`src/rtl/ball_link_rx_if.sv`:
```
// ball_link_rx_if: serial line in, decoded ball state and error strobes out
interface ball_link_rx_if;
    logic       uart_rx;
    logic       ball_rx_valid;
    logic [9:0] ball_y_rx;
    logic [7:0] ball_vy_rx;
    logic       frame_err;
    logic       pkt_err;
    modport master (output uart_rx, input ball_rx_valid, input ball_y_rx, input ball_vy_rx, input frame_err, input pkt_err);
    modport slave (input uart_rx, output ball_rx_valid, output ball_y_rx, output ball_vy_rx, output frame_err, output pkt_err);
endinterface

```
`src/rtl/ball_link_rx.sv`:
```
// ball_link_rx: 8N1 receiver plus ball-handoff packet parser with checksum and inter-byte timeout
module ball_link_rx #(
    parameter int          CLKS_PER_BIT = 217,
    parameter logic [7:0]  SYNC_BYTE    = 8'hA5,
    parameter int          TIMEOUT_CLKS = 8680
) (
    input logic          clk_25MHZ,
    input logic          reset,
    ball_link_rx_if.slave bus
);
    localparam int CW = $clog2(CLKS_PER_BIT);
    localparam int TW = $clog2(TIMEOUT_CLKS + 1);
    localparam logic [CW-1:0] MID  = CW'(CLKS_PER_BIT - 1);
    localparam logic [CW-1:0] HALF = CW'(CLKS_PER_BIT / 2);
    localparam logic [TW-1:0] TMO_LAST = TW'(TIMEOUT_CLKS - 1);

    typedef enum logic [1:0] {IDLE, START, DATA, STOP} bstate_t;
    typedef enum logic [2:0] {WAIT_SYNC, GET_YHI, GET_YLO, GET_VY, GET_CHK} pstate_t;

    logic [1:0]    sync;
    logic          rx;
    bstate_t       bs, bs_nx;
    logic [CW-1:0] cnt;
    logic [2:0]    bit_idx;
    logic [7:0]    shreg;
    logic          mid, half, byte_done, stop_fail;
    pstate_t       ps, ps_nx;
    logic [TW-1:0] idle_cnt;
    logic [1:0]    y_hi;
    logic [7:0]    y_lo, vy;
    logic          timeout, yhi_bad, chk_ok, good, bad;

    assign rx   = sync[1];
    assign mid  = cnt == MID;
    assign half = cnt == HALF;

    always_ff @(posedge clk_25MHZ or posedge reset)
        if (reset) sync <= 2'b11;
        else sync <= {sync[0], bus.uart_rx};

    always_ff @(posedge clk_25MHZ or posedge reset)
        if (reset) bs <= IDLE;
        else bs <= bs_nx;

    always_comb begin
        bs_nx = bs;
        case (bs)
            IDLE:    bs_nx = rx ? IDLE : START;
            START:   bs_nx = half ? (rx ? IDLE : DATA) : START;
            DATA:    bs_nx = (mid && bit_idx == 3'd7) ? STOP : DATA;
            STOP:    bs_nx = mid ? IDLE : STOP;
            default: bs_nx = IDLE;
        endcase
    end

    // Stop bit is judged at mid-bit; its second half is not waited for.
    always_comb begin
        byte_done = bs == STOP && mid && rx;
        stop_fail = bs == STOP && mid && !rx;
    end

    always_ff @(posedge clk_25MHZ or posedge reset)
        if (reset) begin
            cnt     <= '0;
            bit_idx <= '0;
            shreg   <= '0;
        end else begin
            cnt     <= (bs == IDLE || bs_nx != bs || (bs == DATA && mid)) ? '0 : cnt + 1'b1;
            bit_idx <= bs != DATA ? '0 : bit_idx + {2'b0, mid};
            if (bs == DATA && mid) shreg <= {rx, shreg[7:1]};
        end

    assign yhi_bad = shreg[7:2] != 6'd0;
    assign chk_ok  = shreg == ({6'd0, y_hi} ^ y_lo ^ vy);
    assign timeout = ps != WAIT_SYNC && !byte_done && idle_cnt == TMO_LAST;

    always_ff @(posedge clk_25MHZ or posedge reset)
        if (reset) ps <= WAIT_SYNC;
        else ps <= ps_nx;

    always_comb begin
        ps_nx = ps;
        if (stop_fail || timeout) ps_nx = WAIT_SYNC;
        else if (byte_done)
            case (ps)
                WAIT_SYNC: ps_nx = shreg == SYNC_BYTE ? GET_YHI : WAIT_SYNC;
                GET_YHI:   ps_nx = yhi_bad ? WAIT_SYNC : GET_YLO;
                GET_YLO:   ps_nx = GET_VY;
                GET_VY:    ps_nx = GET_CHK;
                default:   ps_nx = WAIT_SYNC;
            endcase
    end

    // A frame error masks any coincident packet error.
    always_comb begin
        good = byte_done && ps == GET_CHK && chk_ok;
        bad  = !stop_fail && (timeout || (byte_done && ((ps == GET_YHI && yhi_bad) || (ps == GET_CHK && !chk_ok))));
    end

    always_ff @(posedge clk_25MHZ or posedge reset)
        if (reset) begin
            idle_cnt          <= '0;
            y_hi              <= '0;
            y_lo              <= '0;
            vy                <= '0;
            bus.ball_rx_valid <= 1'b0;
            bus.pkt_err       <= 1'b0;
            bus.frame_err     <= 1'b0;
            bus.ball_y_rx     <= '0;
            bus.ball_vy_rx    <= '0;
        end else begin
            idle_cnt          <= (ps_nx == WAIT_SYNC || byte_done) ? '0 : idle_cnt + 1'b1;
            if (byte_done && ps == GET_YHI) y_hi <= shreg[1:0];
            if (byte_done && ps == GET_YLO) y_lo <= shreg;
            if (byte_done && ps == GET_VY) vy <= shreg;
            bus.ball_rx_valid <= good;
            bus.pkt_err       <= bad;
            bus.frame_err     <= stop_fail;
            if (good) begin
                bus.ball_y_rx  <= {y_hi, y_lo};
                bus.ball_vy_rx <= vy;
            end
        end
endmodule

```
`src/flat_wrapper.sv`:
```
// flat-port wrapper written by rule: the top's interface ports become plain ports
module ball_link_rx_flat 
#(
    parameter int          CLKS_PER_BIT = 217,
    parameter logic [7:0]  SYNC_BYTE    = 8'hA5,
    parameter int          TIMEOUT_CLKS = 8680
)
  (clk_25MHZ, reset, bus_uart_rx, bus_ball_rx_valid, bus_ball_y_rx, bus_ball_vy_rx, bus_frame_err, bus_pkt_err);
  ball_link_rx_if bus_i ();
  input logic clk_25MHZ;
  input logic reset;
  input wire logic [$bits(bus_i.uart_rx)-1:0] bus_uart_rx;
  output wire logic [$bits(bus_i.ball_rx_valid)-1:0] bus_ball_rx_valid;
  output wire logic [$bits(bus_i.ball_y_rx)-1:0] bus_ball_y_rx;
  output wire logic [$bits(bus_i.ball_vy_rx)-1:0] bus_ball_vy_rx;
  output wire logic [$bits(bus_i.frame_err)-1:0] bus_frame_err;
  output wire logic [$bits(bus_i.pkt_err)-1:0] bus_pkt_err;
  assign bus_i.uart_rx = bus_uart_rx;
  assign bus_ball_rx_valid = bus_i.ball_rx_valid;
  assign bus_ball_y_rx = bus_i.ball_y_rx;
  assign bus_ball_vy_rx = bus_i.ball_vy_rx;
  assign bus_frame_err = bus_i.frame_err;
  assign bus_pkt_err = bus_i.pkt_err;
  ball_link_rx #(.CLKS_PER_BIT(CLKS_PER_BIT), .SYNC_BYTE(SYNC_BYTE), .TIMEOUT_CLKS(TIMEOUT_CLKS)) u_core (.clk_25MHZ(clk_25MHZ), .reset(reset), .bus(bus_i));
endmodule
```
`config.mk`:
```
export PLATFORM = asap7
export DESIGN_NAME = ball_link_rx_flat
export DESIGN_NICKNAME = d
export VERILOG_FILES = /design/src/rtl/ball_link_rx_if.sv /design/src/rtl/ball_link_rx.sv /design/src/flat_wrapper.sv
export SDC_FILE = /design/constraint.sdc
export NUM_CORES = 1
export LEC_CHECK = 0
export BUFFER_PORTS_ARGS = -buffer_cell BUFx2_ASAP7_75t_R
export CAP_MARGIN = 10
export CORE_MARGIN = 1.2
export CORE_UTILIZATION = 61
export CORNER = TC
export CTS_CLUSTER_SIZE = 14
export DETAILED_ROUTE_END_ITERATION = 16
export PLACE_DENSITY = 0.81
export SLEW_MARGIN = 10
export SYNTH_ARGS = -nofsm -noshare
export SYNTH_HDL_FRONTEND = slang
export SYNTH_SLANG_ARGS = --single-unit
export TNS_END_PERCENT = 50
```
`constraint.sdc`:
```
# times in ps, capacitances in fF
create_clock -name clk_25MHZ -period 390 [get_ports clk_25MHZ]
set_input_delay 19.5 -clock clk_25MHZ [delete_from_list [all_inputs] [get_ports clk_25MHZ]]
set_output_delay 19.5 -clock clk_25MHZ [all_outputs]
set_load 10 [all_outputs]
```
# [Word level (Yosys, flattened, before mapping)]
# Index checks and enable logic that the tools add are counted.
[totals] regBits=79 in_bits=3 word_cells=80
[classes] add_sub_neg=3 n_eq_ne=15 mux=14 bitwise=2 reduce_logical=31
[ops] operator="== test 8 bit (second input constant)" count=2
[ops] operator="logical AND 1 bit" count=16
[ops] operator="adder 14 x 1 -> 14 bit (second input constant)" count=1
[ops] operator="== test 14 bit (second input constant)" count=1
[ops] operator="2-to-1 mux 14 bit" count=1
[ops] operator="case mux 3 bit (4 select lines)" count=1
[ops] operator="2-to-1 mux 3 bit" count=3
[ops] operator="adder 8 x 1 -> 8 bit (second input constant)" count=1
[ops] operator="== test 8 x 7 -> 1 bit (second input constant)" count=1
[ops] operator="== test 8 bit" count=1
[ops] operator="2-to-1 mux 2 bit" count=4
[ops] operator="2-to-1 mux 8 bit" count=1
[ops] operator="case mux 2 bit (4 select lines)" count=1
[ops] operator="XOR 2 x 8 -> 8 bit" count=1
[ops] operator="XOR 8 bit" count=1
[ops] operator="== test 3 x 2 -> 1 bit (second input constant)" count=2
[ops] operator="== test 3 bit (second input constant)" count=2
[ops] operator="logical NOT 3 bit" count=2
[ops] operator="logical OR 1 bit" count=6
[ops] operator="nonzero test 6 bit" count=1
[ops] operator="== test 2 bit (second input constant)" count=2
[ops] operator="logical NOT 1 bit" count=4
[ops] operator="adder 3 x 1 -> 3 bit" count=1
[ops] operator="== test 3 x 1 -> 1 bit (second input constant)" count=1
[ops] operator="6 further kinds" count=8

# [Depth between registers and ports, before layout]
[logic_depth] depth_word=11 ltp_mapped=9 mapped_depth_nobuf=7

# [Worst setup path after synthesis]
# Ideal clock, no wire load.
[synth_path] path_type="flip-flop to flip-flop" from="register u_core.cnt[5]" to="register u_core.bus.ball_vy_rx[0] (netlist name)" arrival_time_ps=307.8 path_slack_ps=58.6 stages_incl_launch_ff=9 path_buffers=3 cell_sequence="DFFASRHQNx1 INVx1 OR4x1 OR5x1 BUFx3 OR4x1 BUFx6f BUFx12f AOI21x1"
[synth_via] elab_chain_cells=5
[synth_rtl] element="start, declared" line="ball_link_rx.sv:23" source="logic [CW-1:0] cnt;"
[synth_rtl] element="start signal, assigned" line="ball_link_rx.sv:68" source="cnt <= (bs == IDLE || bs_nx != bs || (bs == DATA && mid)) ? '0 : cnt + 1'b1;"
[synth_rtl] element="== test 8 bit" line="ball_link_rx.sv:34" source="assign mid = cnt == MID;"
[synth_rtl] element="logical AND 1 bit (2 in series)" line="ball_link_rx.sv:58" source="byte_done = bs == STOP && mid && rx;"
[synth_rtl] element="logical AND 1 bit (2 in series)" line="ball_link_rx.sv:96" source="good = byte_done && ps == GET_CHK && chk_ok;"
# No other way between the ends.
# A chain may end at the register's enable or synchronous reset.

# [Final worst setup path]
[layout_path] from="register u_core.cnt[5]" to="register u_core.bus.ball_y_rx[2] (netlist name)"
[layout_via] elab_chain_cells=5
[layout_rtl] element="== test 8 bit" line="ball_link_rx.sv:34"
[layout_rtl] element="logical AND 1 bit (2 in series)" line="ball_link_rx.sv:58"
[layout_rtl] element="logical AND 1 bit (2 in series)" line="ball_link_rx.sv:96"
# No other way between the ends.

==> impl_metrics.env <==
export IMPL_firstDrtPassIters=4
export IMPL_period_share_pct=85.93
export IMPL_clk_latency_ps=67
export IMPL_worst_path_most_repeated_cell="OR4x1"
export IMPL_placed_area_um2=67.35
export IMPL_async_reset_ff_share_pct=100.0
export IMPL_ys_seq_elements=79
export IMPL_grt_pass1_wl_um=1736
export IMPL_syn_instance_count=400
export IMPL_ant_nets=0
export IMPL_critPathTopFamily="simple AND/OR/NAND/NOR gates"
export IMPL_hold_path_class="in2async"
export IMPL_synth_cell_type_count=31
export IMPL_crit_chain="INVx1 > OR4x1 > OR5x1 > OR4x1 > BUFx3 > AOI21x1"
export IMPL_dp_cells=557
export IMPL_netlist_top_cells_area="DFFASRHQNx1 49%, AOI21x1 9.1%, AND4x1 5.5%, AND2x2 5.1%, XNOR2x2 5.0%"
export IMPL_p_leak_nw=55.27
export IMPL_critPathBufInv=2
export IMPL_synth_ff_type="DFFASRHQNx1"
export IMPL_final_min_clock_period_ps=335.1
export IMPL_yosysTopAreaCellShare_pct=48.66
export IMPL_slew_headroom_pct=46.39
export IMPL_place_congestion=0.5820
export IMPL_cts_setup_buffers=0
export IMPL_drt_total_wl_um=1022
export IMPL_drc=0
export IMPL_switchingPower_mw=0.1000
export IMPL_fin_skew_ps=7.493
export IMPL_wl_per_cell_um=1.765
export IMPL_worstMarginPinSlew_ps=171.5
export IMPL_fin_area_um2=69.63
export IMPL_setup_tns_ps=0
export IMPL_cts_root_buffer="BUFx2"
export IMPL_critPathMaxFanout=18
export IMPL_drt_vias_per_instance=6.682
export IMPL_p_int_mw=0.1928
export IMPL_run_status="complete, no violations"
export IMPL_critPathLaunchType="flip-flop"
export IMPL_use_m3_pct=19.18
export IMPL_initial_utilization_pct=63.38
export IMPL_clkPwrFrac_pct=50.7
export IMPL_grt_overflow_total=0
export IMPL_num_antenna_cells=0
export IMPL_cts_tree="built"
export IMPL_grtUsagem4_pct=2.385
export IMPL_report_final_hold_viol_count=0
export IMPL_core_area_um2=97.10
export IMPL_grt_util_m2_pct=18.28
export IMPL_cap_violations=0
export IMPL_max_freq_ghz=2.984
export IMPL_cts_buffers_inserted=9
export IMPL_grt_max_degree=45
export IMPL_finalMaxSlewViolations=0
export IMPL_fin_nets=505
export IMPL_grt_util_all_layers_pct=8.625
export IMPL_dieArea_um2=154.9
export IMPL_worstRegToRegCells=6
export IMPL_cts_sinks=79
export IMPL_crit_type="reg2reg"
export IMPL_io_buffers=23
export IMPL_critPathCaptureType="flip-flop"
export IMPL_instances_no_fill=579
export IMPL_finalSetupViolCount=0
export IMPL_yosysSeqAreaShare_pct=48.66
export IMPL_fill_cells=517
export IMPL_synth_area_um2=61.54
export IMPL_seqPwrFrac_pct=45.1
export IMPL_ys_warn_count=1
export IMPL_area_growth_pct=13.15
export IMPL_clk_path_buf_depth=2
export IMPL_h_tree_depth=3
export IMPL_drive_gt1_share_pct=28.21
export IMPL_rsz0062_at_grt="no"
export IMPL_vias=3869
export IMPL_cp_data_required_time_ps=435
export IMPL_p_per_area_nw_per_um2=4206
export IMPL_io_pins=24
export IMPL_crit_slowest_cell="DFFASRHQNx1"
export IMPL_switching_share_pct=34.14
export IMPL_combPwrFrac_pct=4.3
export IMPL_num_rows=36
export IMPL_first_global_vias=3725
export IMPL_dieHeight_um=12.44
export IMPL_dieWidth_um=12.44
export IMPL_first_iter_violations=137
export IMPL_grt_busiest_layer="M3"
export IMPL_dpl_hpwl_um=761.9
export IMPL_syn_area_per_cell_um2=0.1539
export IMPL_cts_clk_slew_worst_paths_ps=44
export IMPL_worst_path_largest_cell_delay_ps=83
export IMPL_crit_cells=6
export IMPL_post_synth_top_area_cell="DFFASRHQNx1"
export IMPL_ir_drop_uv=2401
export IMPL_arrival_ps=380
per-layer routing:
layer	part of all wire, %	wire [um]	vias to the layer above
M1	-	-	1478
M4	9.9	101	24
M6	0	0	0
M3	56	570	206
M7	0	0	-
M2	32	329	2161
M5	2.1	21	0
worst min-delay path, stage by stage:
cell and delay [ps]:
BUFx2 15, BUFx2 17, BUFx2 18, INVx2 53
synthesized netlist by cell type, types with 8 or more instances:
cell type     n
AOI21x1      48
NAND2x1      20
INVx1        39
XNOR2x2      19
OR3x1        17
AND2x2       36
AND3x1       24
XOR2x2       12
OR4x1         8
DFFASRHQNx1  79
AND4x1       33
BUFx2        20
final timing paths:
check,start,endpoint,slack (ps)
worst max-delay path,u_core.cnt[5],u_core.bus.ball_y_rx[2],55
worst min-delay path,reset,u_core.bus.ball_vy_rx[6],11
worst max register to register,u_core.cnt[5],u_core.bus.ball_y_rx[2],55
worst min register to register,u_core.sync[0],u_core.sync[1],41
max in group asynchronous,reset,u_core.shreg[6],264
min in group clk_25MHZ,bus_uart_rx,u_core.sync[0],14
through the flow:
| stage | util (%) | setup WS [ps] | hold slack [ps] | power [mW] |
|---|---|---|---|---|
| after global placement | 69.35 | 66.45 | 24.98 | 0.1484 |
| after detailed placement | 69.35 | 59.51 | 25.02 | 0.1485 |
| after floorplan | - | 58.61 | 9.124 | 0.1468 |
| after CTS | 71.71 | 55.97 | 12.16 | 0.2939 |
| final | 71.71 | 54.87 | 10.72 | 0.2929 |
| after global routing | 71.71 | 46.11 | 7.993 | 0.3037 |
cell type report:
class	instances	area, um^2	area share (%)
flip-flops and latches	79	29.95	43.01
multi-input cells	255	27.51	39.51
tie cells	79	3.455	4.962
repair buffers	39	3.047	4.376
well taps	72	2.100	3.015
inverters	39	1.720	2.471
clock buffers	12	1.239	1.780
clock inverters	4	0.6124	0.8794
flip-flops by register name (all words and copies together), names as in the netlist:
name / cells
u_core.idle_cnt: 14
u_core.bus.ball_y_rx: 10
u_core.bus.ball_vy_rx: 8
u_core.cnt: 8
u_core.shreg: 8
u_core.vy: 8
u_core.y_lo: 8
u_core.bit_idx: 3
u_core.ps: 3
u_core.bs: 2
u_core.sync: 2
u_core.y_hi: 2
u_core.bus.ball_rx_valid: 1
u_core.bus.frame_err: 1
u_core.bus.pkt_err: 1
cells by family (layout without fill, tap and decap cells):
group | after synthesis | count (layout) | share of synthesized area, %
buf+inv | 65 | 94 | 6.562
simple gates | 161 | 161 | 24.43
compound gates | 63 | 63 | 12.20
other cells | 1 | 79 | 0.07107
xor+xnor | 31 | 31 | 8.079
flops | 79 | 79 | 48.66
layout by cell type, fill, tap and decap left out:
master	instances
BUFx3	9
AND2x2	36
OR2x2	6
INVx1	38
DFFASRHQNx1	79
BUFx10	2
OR5x2	1
OR4x1	8
XOR2x2	12
OA31x2	1
OA211x2	2
INVx4	1
AOI21x1	48
AND4x2	2
INVx2	1
OR3x1	17
CKINVDCx5p33	1
BUFx6f	1
OAI22x1	1
XNOR2x2	19
AND4x1	33
BUFx8	1
OR4x2	2
NAND2x2	1
AOI211x1	2
BUFx2	38
OR3x2	1
AO21x1	1
OR5x1	4
TIEHIx1	79
OA21x2	4
INVx5	2
OAI21x1	4
NAND2x1	20
NOR2x1	6
AND3x1	24
what timing repair did:
item / 4_1_cts / 5_1_grt
hold endpoints to repair: 34 / 0
hold buffers: 6 / 0
resized for setup: 0 / 0
power groups by stage:
stage	Combinational [mW]	Clock (mW)	Sequential [mW]
after detailed placement	0.0111	0	0.137
after floorplan	0.00949	0	0.137
after global routing	0.0137	0.158	0.132
final	0.0125	0.148	0.132
after CTS	0.0121	0.150	0.132
after global placement	0.0111	0	0.137
Note: power is estimated with default switching activity, not from simulation.
